===== src/rtl/bsr_pkg.sv =====
// Shared definitions for the barrel-shift datapath family: default width,
// shift-direction encoding and the serialiser state type.
package bsr_pkg;

    localparam int unsigned BSR_WIDTH = 16;

    localparam logic DIR_LEFT  = 1'b0;
    localparam logic DIR_RIGHT = 1'b1;

    typedef enum logic {
        IDLE  = 1'b0,
        SHIFT = 1'b1
    } bsr_piso_state_t;

endpackage


===== src/rtl/bsr_piso.sv =====
// Parallel-in serial-out transmitter: takes a word over valid/ready and emits
// it one bit per accepted beat, MSB-first or LSB-first per word.
module bsr_piso
    import bsr_pkg::*;
#(
    parameter int unsigned WIDTH = BSR_WIDTH
) (
    input  logic             clk,
    input  logic             rst,
    input  logic [WIDTH-1:0] din,
    input  logic             shiftdr,
    input  logic             din_valid,
    output logic             din_ready,
    output logic             sout,
    output logic             sout_valid,
    output logic             sout_last,
    input  logic             sout_ready
);

    localparam int unsigned CW = $clog2(WIDTH);
    localparam logic [CW-1:0] CntLast = CW'(WIDTH - 1);

    bsr_piso_state_t state_q, state_d;
    logic [WIDTH-1:0] shreg_q, shreg_d;
    logic [CW-1:0]    cnt_q, cnt_d;
    logic             dir_q, dir_d;

    logic load;
    logic beat;

    // Output side depends only on registered state.
    always_comb begin
        sout_valid = (state_q == SHIFT);
        sout_last  = sout_valid && (cnt_q == CntLast);
        sout       = 1'b0;
        if (sout_valid) begin
            sout = (dir_q == DIR_RIGHT) ? shreg_q[0] : shreg_q[WIDTH-1];
        end
    end

    // Reload is allowed only as the last bit leaves, so words run back-to-back.
    assign din_ready = (state_q == IDLE) || (sout_last && sout_ready);
    assign load      = din_valid && din_ready;
    assign beat      = sout_valid && sout_ready;

    always_comb begin
        state_d = state_q;
        shreg_d = shreg_q;
        cnt_d   = cnt_q;
        dir_d   = dir_q;
        if (load) begin
            shreg_d = din;
            dir_d   = shiftdr;
            cnt_d   = '0;
            state_d = SHIFT;
        end else if (beat) begin
            shreg_d = (dir_q == DIR_RIGHT) ? (shreg_q >> 1) : (shreg_q << 1);
            if (sout_last) begin
                cnt_d   = '0;
                state_d = IDLE;
            end else begin
                cnt_d = cnt_q + CW'(1);
            end
        end
    end

    always_ff @(posedge clk) begin
        if (rst) begin
            state_q <= IDLE;
            shreg_q <= '0;
            cnt_q   <= '0;
            dir_q   <= DIR_LEFT;
        end else begin
            state_q <= state_d;
            shreg_q <= shreg_d;
            cnt_q   <= cnt_d;
            dir_q   <= dir_d;
        end
    end

endmodule


===== config.mk =====
export PLATFORM = ihp-sg13g2
export DESIGN_NAME = bsr_piso
export DESIGN_NICKNAME = d
export VERILOG_FILES = /design/src/rtl/bsr_pkg.sv /design/src/rtl/bsr_piso.sv
export SDC_FILE = /design/constraint.sdc
export NUM_CORES = 1
export LEC_CHECK = 0
export ABC_CLOCK_PERIOD_IN_PS = 1200
export BUFFER_PORTS_ARGS = -buffer_cell sg13g2_buf_2
export CAP_MARGIN = 15
export CORE_UTILIZATION = 56
export DETAILED_ROUTE_END_ITERATION = 8
export GPL_ROUTABILITY_DRIVEN = 0
export PLACE_DENSITY = 0.81
export SYNTH_ARGS = -nofsm -noshare
export SYNTH_HDL_FRONTEND = slang
export SYNTH_SLANG_ARGS = --single-unit

===== constraint.sdc =====
create_clock -name clk -period 1.2 [get_ports clk]
set_input_delay 0 -clock clk [delete_from_list [all_inputs] [get_ports clk]]
set_output_delay 0 -clock clk [all_outputs]
set_load 0.02 [all_outputs]

-- After elaboration in Yosys (flattened, before gate mapping)
Cells that the tools add are included.
Widths: inputs -> output; s select.
- add/subtract/negate cells: 1
- equal/unequal tests: 1
- mux-type cells: 9
- bitwise gates (word level): 1
- reductions and logical operators: 9
- operator list (operator ; number):
    $mux 16 ; 3
    $mux 1 ; 5
    $add 4x1->4 const B ; 1
    $eq 4x4->1 const B ; 1
    $logic_and 1x1->1 ; 4
    $mux 4 ; 1
    $reduce_bool 2->1 ; 2
    $reduce_and 2->1 ; 1
    $reduce_or 2->1 ; 1
    $logic_or 1x1->1 ; 1
    $not 1->1 ; 1
- bits in registers: 22
- bits of input ports: 21
- output and inout port bits: 4
- word-level logic and storage cells: 25

-- Depth between registers and ports, before layout
Gate-level depths: netlist of run 1.
- depth after elaboration: 7
- gate-level depth with buffers: 6
- mapped depth without buffers: 4

-- Worst setup path before layout of run 1
OpenSTA, ideal clock, no wires.
- kind: register to register
- from: register state_q (netlist: sout_valid)
- to: register shreg_q[3]
- setup time: 0.119 ns
- arrival time: 0.945 ns
- data required time: 1.081 ns
- slack: 0.136 ns
- stages on the path, launching flop included: 6
- buffers on the path: 1
- period minus slack after synthesis: 1.064 ns
- path through: dfrbpq_1 -> nor2b_1 -> a21oi_2 -> buf_8 -> mux2_1 -> a21o_1
- longest elaborated chain between the ends: 5
- elaborated cells between the ends (all ways): 8
- classes of those cells: mux (1); bitwise (1); reduce/logical (6)
- RTL lines (item ; RTL line ; RTL):
    start: declaration ; bsr_piso.sv:23 ; bsr_piso_state_t state_q, state_d;
    start signal: assignment ; bsr_piso.sv:74 ; state_q <= state_d;
    $logic_and 1x1->1 ; bsr_piso.sv:34 ; sout_last = sout_valid && (cnt_q == CntLast);
    $logic_and 1x1->1 ; bsr_piso.sv:42 ; assign din_ready = (state_q == IDLE) || (sout_last && sout_ready);
    $logic_or 1x1->1 ; bsr_piso.sv:42 ;
    $logic_and 1x1->1 ; bsr_piso.sv:43 ; assign load = din_valid && din_ready;
    $mux 16 or $reduce_bool 2->1 (tied branches) ; -- ;
    end signal: assignment ; bsr_piso.sv:75 ; shreg_q <= shreg_d;
    end: declaration ; bsr_piso.sv:24 ; logic [WIDTH-1:0] shreg_q, shreg_d;
Parallel ways exist; a longest one is shown, timed or not.
A chain may end at the register's enable or synchronous reset.

-- Worst setup path in the final report of run 1
- from: input port din_valid
- to: register shreg_q[6]
- longest elaborated chain between the ends: 2
- elaborated cells between the ends (all ways): 3
- classes of those cells: mux (1); reduce/logical (2)
- RTL lines (item ; RTL line ; RTL):
    start: declaration ; bsr_piso.sv:12 ; input logic din_valid,
    $logic_and 1x1->1 * ; bsr_piso.sv:43 ;
    $mux 16 or $reduce_bool 2->1 (tied branches) ; -- ;
Mark *: on every way between the ends. The rest lies on a longest branch, timed or not.

==> results of run 1 <==
final cells by class:
class / instances / area [um2] / share of cell area [%]
Timing Repair Buffer: 42 / 401 / 13.8
Clock inverter: 2 / 10.9 / 0.374
Inverter: 3 / 16.3 / 0.561
Multi-Input combinational cell: 96 / 1200 / 41.2
Tie cell: 22 / 160 / 5.49
Clock buffer: 5 / 45.4 / 1.56
Sequential cell: 22 / 1080 / 37.0
per-layer routing:
metal   GRT usage, %  part of all wire, %  vias to the layer above  wire length, um
Metal3          9.12                   37                       19             1550
Metal4         0.249                  3.1                        0              131
Metal2          17.8                   60                      450             2500
Metal5             0                    0                        -                0
Metal1             -                    -                      567                -
worst register-to-register path: stages (launching register included):
cell	delay, ns
dfrbpq_1	0.23
and4_2	0.13
a21oi_2	0.16
buf_4	0.18
mux2_1	0.17
a21o_1	0.12
how the worst max path moves through the flow:
stage / slack, ns / endpoint / depth (start not counted)
after CTS: 0.1 / shreg_q[9] / 7
after detailed placement: 0.12 / shreg_q[11] / 5
after global placement: 0.18 / shreg_q[14] / 5
after global routing: 0.03 / shreg_q[7] / 5
after floorplan: 0.14 / shreg_q[3] / 5
final: 0.07 / shreg_q[6] / 7
per-stage QoR:
stage               utilization [%]  setup slack, ns
floorplan                         -            0.136
global placement               71.1            0.177
detailed placement             71.1            0.124
CTS                            74.2           0.0950
global route                   74.3           0.0280
finish                         74.3           0.0719
cell usage after synthesis (all sizes together):
cell    instances
a221oi          2
nand2           9
nand4           1
and4            1
o21ai           2
inv             3
buf             8
nor2            3
xor2            3
a21o           15
nor3            5
nand3           1
xnor2           1
dfrbpq         22
mux2           26
a21oi           6
and2           19
tiehi           1
nor2b           2
power by group through the flow:
stage,Combinational (mW),Clock (mW),Sequential [mW]
finish,0.201,0.245,1.05
global route,0.222,0.288,1.05
CTS,0.199,0.255,1.05
detailed placement,0.190,0,1.06
global placement,0.183,0,1.06
floorplan,0.137,0,1.06
cells by family after synthesis:
family / Yosys count / synth area share [%]
simple gates: 41 / 15.1
xor+xnor: 4 / 2.43
flops: 22 / 45.2
compound gates: 25 / 12.5
buf+inv: 11 / 4.26
mux: 26 / 20.3
other cells: 1 / 0.304
sequential cells by signal, summed over array words and instances, names as in the netlist:
register / flops
cnt_q: 4
dir_q: 1
shreg_q: 16
sout_valid: 1
timing repair:
| action | in CTS | in global routing |
|---|---|---|
| setup buffers | 0 | 0 |
| endpoints found under the setup margin | 0 | 4 |
| gates resized for setup | 0 | 1 |
| hold buffers | 4 | 0 |
| hold endpoints to repair | 4 | 0 |
==> key figures, run 1 <==
Timing
  • WHS: ~0.058 ns
  • RSZ-0062 raised after global routing: false
  • Fin. max-slew vios: 0
  • Fmax: about 890 MHz
  • Final Skew: between 0.01 and 0.015 ns
  • Tightest Pin Transition: a little over 0.2 ns
  • Final setup vio count: 0
  • Period utilization: roughly 94%
  • Minimum clock period: 1.13 ns
  • Setup TNS: 0 ns
  • Final Hold Fails: 0
  • Rel. slew slack: between 90% and 100%
  • Max-fanout violation count: 0

Setup path
  • CP Launch Type: primary input
  • Crit-path slowest cell: dlygate4sd3_1
  • RR Endpoint: shreg_q[6]
  • CP Cell Sequence: dlygate4sd3_1 > buf_2 > nor2b_1 > a21oi_2 > buf_4 > mux2_1 > a21o_1
  • Worst Setup SP: din_valid
  • CP max stage delay: 0.37 ns
  • Worst Path Required: ~1.3 ns
  • Critical path type: primary input to flop
  • Crit-path leading delay family: buffers and inverters
  • Worst R2R Setup Slack: roughly 0.1 ns
  • CP max FO: 7
  • CP bufs+invs: 3
  • R2r startpoint: cnt_q[0]
  • R2r worst-path depth: 5
  • Arrival time at the worst endpoint: ~1.2 ns
  • CP Capture Type: flop

Power
  • Switching power: approximately 260 uW
  • Leakage: roughly 80 nW
  • Sw frac: 17.5%
  • Clk pwr share: about 16%
  • Seq pwr share: between 70% and 80%
  • Cell Int Power: 1.23 mW
  • Cell Pwr Density: 512 nW/um2
  • Peak VDD IR: roughly 0.0066 V
  • Logic gate share of total power: a little over an eighth
  • Total power: about 1.5 mW

Global route
  • First-pass GRT wire length: 6940 um
  • Vias in the first global route: 1160
  • Initial antenna violation count: 0
  • Gr usage total: around 6.5%
  • GRT Residual Overflow: 0
  • Largest net degree at the start of global routing: 9

Hold path
  • Hold endpoint: sout_valid
  • Hold Crit Depth: 4
  • Hold crit path type: primary input to flop
  • Worst Hold Launch: sout_ready

Die
  • Well Taps: 0
  • Row cnt: 16
  • Die area: 10100 um2
  • Floorplan core area: about 4000 um2
  • Initial Utilization: about 61%
  • Die X: between 100 and 150 um
  • Ports: 25
  • Die Y: ~100 um

Clock network
  • Maximum root-to-sink buffer count: 2
  • Root Buffer: buf_2
  • Clock sink total: 22
  • Clock-pin slew on the worst setup and hold paths: roughly 0.070 ns
  • CTS tree: built
  • Clock latency on the worst-skew pair: about 0.20 ns
  • CTS H-tree depth: 2
  • CTS Buf Count: 5

Final layout
  • Fin area: between 2000 and 3000 um2
  • Commonest non-fill, non-tap cell in the layout: buf_2
  • Fill cells: between 150 and 200
  • Antenna cells: 0
  • Area Overhead vs Synth: 22.0%
  • Non-filler instance count after layout: 192
  • Commonest non-fill, non-tap cells in the layout: buf_2, dfrbpq_1, tiehi, and2_1, mux2_1
  • Final nets: ~210
  • Share of cells above drive strength 1: between 20% and 30%

Place
  • Post-DP Area: about 2800 um2
  • Inst Count DP: 181
  • Port bufs: 24
  • DP HPWL: between 3000 and 4000 um

Drt
  • DRC viols: 0
  • Iter 0 DRT Violations: 63
  • Avg WL per Cell: ~22 um
  • First-pass DRT Iterations: 4
  • DR vias: between 1k and 1.5k
  • Antenna-violating nets left: 0
  • WL final: between 4000 and 5000 um
  • DR vias/cell: 5.40

Logic synthesis
  • Synth Instances: 130
  • Sequential fraction of the synthesis area: a little under half
  • Top cells by area, synth: dfrbpq_1, mux2_1, a21o_1
  • Synth area leader: dfrbpq_1
  • Count of unique library cells instantiated by Yosys: 24
  • Area of the mapped netlist: 2390 um2
  • Yosys warns: 1
  • Syn_area_per_cell: 18.4 um2
  • Area share of the largest cell type after synthesis: approximately 45%
  • Register bit total from synthesis: 22

Run status
  • Run status: complete, no violations

Run
  • Max cap viols: 0
(Power assumes the default switching activity.)
==> run 2, diff against run 1 <==
Settings changed: ABC_CLOCK_PERIOD_IN_PS 1200 to 1100.
Clock period 1.2 ns to 1.1 ns, I/O delays scaled along.
==> key figures, run 2 (synthesis gave the netlist of run 1 again) <==
Timing
  • Fin. max-slew vios: 0
  • Minimum clock period: about 1.1 ns
  • Final setup vio count: 0
  • Fmax: ~950 MHz
  • Setup TNS: 0 ns
  • Rel. slew slack: roughly 94%
  • Final Hold Fails: 0
  • Tightest Pin Transition: roughly 0.15 ns
  • Period utilization: a little over nine tenths
  • Final Skew: roughly 0.008 ns
  • WHS: around 0.06 ns
  • Max-fanout violation count: 0

Final layout
  • Antenna cells: 0
  • Area Overhead vs Synth: 23.7%
  • Share of cells above drive strength 1: about 24%
  • Commonest non-fill, non-tap cells in the layout: buf_2, dfrbpq_1, tiehi, mux2_1, and2_1
  • Final nets: between 200 and 250
  • Non-filler instance count after layout: approximately 190
  • Max FFs per register: 16
  • Commonest non-fill, non-tap cell in the layout: buf_2
  • Biggest registers after layout: shreg_q: 16 flops, cnt_q: 4 flops
  • Fin area: around 3000 um2
  • Fill cells: roughly 180
  • Most flop-heavy register: shreg_q

Power
  • Leakage: around 77 nW
  • Total power: 1.64 mW
  • Peak VDD IR: ~0.011 V
  • Cell Pwr Density: roughly 550 nW/um2

Clock network
  • Root Buffer: buf_2
  • Setup bufs post-CTS: 0
  • Maximum root-to-sink buffer count: 2
  • Clock sink total: 22
  • Clock-pin slew on the worst setup and hold paths: about 0.060 ns
  • CTS Buf Count: 5
  • CTS tree: built
  • Clock latency on the worst-skew pair: 0.20 ns
  • CTS H-tree depth: 2

Run status
  • Run status: complete, no violations

Place
  • Inst Count DP: 183
  • Port bufs: 24
  • DP HPWL: approximately 3500 um
  • Post-DP Area: between 2000 and 3000 um2

Die
  • Ports: 25
  • Row cnt: 16
  • Die X: about 100 um
  • Initial Utilization: about three fifths
  • Floorplan core area: between 3000 and 4000 um2
  • Die area: roughly 10000 um2
  • Well Taps: 0
  • Die Y: roughly 100 um

Setup path
  • CP max FO: 7
  • Critical path type: flop to flop
  • CP Capture Type: flop
  • R2r worst-path depth: 5
  • R2r startpoint: cnt_q[1]
  • Arrival time at the worst endpoint: ~1.2 ns
  • Worst Path Required: about 1.2 ns
  • CP Launch Type: flop
  • Worst Setup SP: cnt_q[1]

Global route
  • First-pass GRT wire length: a little under 7000 um
  • Gr usage total: ~6.4%
  • GRT Residual Overflow: 0
  • Vias in the first global route: ~1.1k
  • Largest net degree at the start of global routing: 9
  • Initial antenna violation count: 0

Drt
  • WL final: approximately 4300 um
  • DR vias: 1074
  • DR vias/cell: around 5.5
  • Avg WL per Cell: ~22 um
  • Antenna-violating nets left: 0
  • First-pass DRT Iterations: 4
  • DRC viols: 0
  • Iter 0 DRT Violations: 83

Hold path
  • Worst Hold Launch: sout_ready
  • Hold crit path type: primary input to flop
  • Hold Crit Depth: 4

Run
  • Max cap viols: 0
run 2: path summary, 6_finish.rpt:
| path | endpoint | slack [ns] |
|---|---|---|
| worst max-delay path | shreg_q[14] | 0.04 |
| worst min-delay path | sout_valid | 0.06 |
| worst max register to register | shreg_q[14] | 0.04 |
| worst min register to register | shreg_q[0] | 0.35 |
run 2: critical path, stage by stage, from the launching register on:
cell	delay, ns
dfrbpq_1	0.23
and4_2	0.22
a21oi_2	0.08
buf_2	0.14
mux2_2	0.16
a21o_1	0.12
run 2: report_power, final:
part / switching, mW / internal (mW) / total (mW)
clock: 0.171 / 0.0964 / 0.267
sequential: 0.0187 / 1.12 / 1.14
combinational: 0.0995 / 0.130 / 0.229
run 2: layout make-up:
type / instances / area (um2) / area share [%]
multi-input combinational: 96 / 1210 / 41.1
inverter: 3 / 16.3 / 0.553
sequential: 22 / 1080 / 36.5
tie: 22 / 160 / 5.41
timing repair buffer: 44 / 430 / 14.6
clock buffer: 5 / 45.4 / 1.54
clock inverter: 2 / 10.9 / 0.369
run 2: layer usage:
layer   global-route usage (%)  wire [um]  vias up
Metal1                       -          -      571
Metal4                       0        137        2
Metal2                    18.0       2590      479
Metal5                       0         13        -
Metal3                    8.85       1550       22
run 2: per-stage QoR:
stage	util, %	setup slack, ns
global placement	71.7	0.0997
floorplan	-	0.0358
global route	75.3	-0.00314
detailed placement	71.7	0.0626
finish	75.3	0.0419
CTS	74.8	0.0441
run 2: repair_timing:
| item | 4_1_cts | 5_1_grt |
|---|---|---|
| resized for setup | 0 | 5 |
| hold buffers | 4 | 0 |
| setup endpoints to repair | 0 | 9 |
| hold endpoints to repair | 4 | 0 |
==> run 3, diff against run 2 <==
Settings changed: CORE_ASPECT_RATIO set to 1.75, CORE_UTILIZATION 56 to 30, GPL_ROUTABILITY_DRIVEN 0 to unset, PLACE_DENSITY 0.81 to unset.
==> key figures, run 3 (synthesis gave the netlist of run 1 again) <==
Timing
  • RSZ-0062 raised after global routing: false
  • Rel. slew slack: 93.8%
  • Fin. max-slew vios: 0
  • Max-fanout violation count: 0
  • Minimum clock period: ~1.0 ns
  • Final Skew: around 0.00086 ns
  • Final setup vio count: 0
  • Final Hold Fails: 0
  • Tightest Pin Transition: ~0.16 ns
  • Fmax: 959 MHz
  • Setup TNS: 0 ns
  • Final worst-path setup slack: 0.0570 ns
  • Period utilization: between 90% and 100%

Global route
  • Vias in the first global route: roughly 1.1k
  • GRT Residual Overflow: 0
  • Gr usage total: under 10%
  • Largest net degree at the start of global routing: 9
  • Initial antenna violation count: 0
  • First-pass GRT wire length: between 6000 and 7000 um

Drt
  • DR vias: roughly 1000
  • Metal4 routed WL: approximately 48 um
  • DR vias/cell: 5.09
  • WL final: 4160 um
  • First-pass DRT Iterations: 4
  • Antenna-violating nets left: 0
  • Iter 0 DRT Violations: between 40 and 50
  • DRC viols: 0
  • Avg WL per Cell: ~22 um
  • Metal3 WL: 1630 um
  • Wl on Metal2: between 2000 and 2500 um

Final layout
  • Area Overhead vs Synth: 24.5%
  • Commonest non-fill, non-tap cell in the layout: buf_2
  • Final nets: 212
  • Antenna cells: 0
  • Commonest non-fill, non-tap cells in the layout: buf_2, dfrbpq_1, tiehi, mux2_1, and2_1
  • Biggest registers after layout: shreg_q: 16 flops, cnt_q: 4 flops
  • Most flop-heavy register: shreg_q
  • Share of cells above drive strength 1: 25.1%
  • Register area: 1080 um2
  • Multi-input combinational cell area: 1210 um2
  • Fill cells: slightly below 500
  • Max FFs per register: 16

Place
  • Port bufs: 24
  • Worst slack at placement: a little over 0.07 ns
  • DP HPWL: between 3000 and 4000 um
  • GPL Wtd Cong: about 0.52

Clock network
  • CTS Buf Count: 5
  • Maximum root-to-sink buffer count: 2
  • CTS H-tree depth: 2
  • CTS tree: built
  • Root Buffer: buf_4
  • Setup bufs post-CTS: 0
  • Clock sink total: 22
  • Clock latency on the worst-skew pair: approximately 0.19 ns
  • Clock-pin slew on the worst setup and hold paths: approximately 0.040 ns

Power
  • Clk pwr share: 20.5%
  • Leakage: approximately 300 nW
  • Logic gate share of total power: 12.9%
  • Seq pwr share: between 60 and 70%
  • Cell Pwr Density: 581 nW/um2
  • Cell Int Power: 1.43 mW
  • Switching power: 292 uW
  • Peak VDD IR: roughly 0.0056 V
  • Sw frac: ~17%

Setup path
  • Crit-path slowest cell: dlygate4sd3_1
  • Crit-path leading delay family: buffers and inverters
  • Arrival time at the worst endpoint: between 1 and 1.5 ns
  • CP max FO: 8
  • CP Cell Sequence: dlygate4sd3_1 > buf_2 > nor2b_2 > a21oi_2 > buf_4 > mux2_2 > a21o_1
  • CP bufs+invs: 3
  • CP max stage delay: roughly 0.36 ns
  • Worst R2R Setup Slack: roughly 0.08 ns
  • Critical path type: primary input to flop
  • CP Launch Type: primary input
  • CP Capture Type: flop
  • Worst Path Required: around 1.2 ns

Die
  • Die area: approximately 16000 um2
  • Ports: 25
  • Initial Utilization: between 30% and 40%
  • Well Taps: 0
  • Row cnt: 30
  • Floorplan core area: between 7000 and 8000 um2
  • Die X: 102 um
  • Die Y: about 150 um

Run
  • Max cap viols: 0

Hold path
  • Hold crit path type: primary input to flop

Run status
  • Run status: complete, no violations
==> run 3: cell count changes in the layout (fill, tap and decap cells not counted) <==
cell   change
buf_1      -4
buf_2      -6
buf_4      +7
==> run 3: worst paths after layout <==
kind	startpoint	to	cells after the start
max	din_valid	shreg_q[2]	7
min	sout_ready	sout_valid	4
max reg2reg	cnt_q[1]	shreg_q[2]	5
min reg2reg	shreg_q[0]	shreg_q[0]	2
==> run 3: routing by layer <==
layer / track usage [%] / share of wire [%] / vias up
Metal4: 0 / 1.2 / 0
Metal3: 5.90 / 39 / 8
Metal5: 0 / 0 / -
Metal2: 11.1 / 60 / 398
Metal1: - / - / 566
==> run 3: repair_timing <==
item	in CTS	in global routing
resized for setup	0	5
hold buffers	4	0
hold endpoints to repair	4	0
endpoints found under the setup margin	0	14
==> run 3: cell type report <==
class / instances / share of cell area [%]
multi-input cells: 96 / 40.8
flip-flops and latches: 22 / 36.3
repair buffers: 41 / 14.2
inverters: 3 / 0.550
tie cells: 22 / 5.38
clock inverters: 2 / 0.367
clock buffers: 5 / 2.44
==> run 3: power groups by stage <==
stage	Clock [mW]	Sequential, mW	Combinational [mW]
finish	0.353	1.15	0.223
global route	0.407	1.15	0.246
CTS	0.370	1.15	0.222
detailed placement	0	1.16	0.212
global placement	0	1.16	0.210
floorplan	0	1.16	0.150
==> run 3: metrics by stage <==
stage / total power [mW] / instance area [um2] / instances / util (%) / hold slack [ns]
2_1_floorplan: 1.31 / 2540 / 151 / - / 0.101
3_3_place_gp: 1.37 / 2810 / 180 / 37.1 / 0.180
3_5_place_dp: 1.37 / 2810 / 180 / 37.1 / 0.179
4_1_cts: 1.74 / 2950 / 191 / 39.0 / 0.0670
5_1_grt: 1.80 / 2970 / 191 / 39.3 / 0.0717
6_report: 1.72 / 2970 / 191 / 39.3 / 0.0753
==> run 3: tightest hold or removal path: stages <==
cell,delay (ns)
buf_2,0.06
nand2_1,0.05
nand2_1,0.05
a21oi_1,0.06
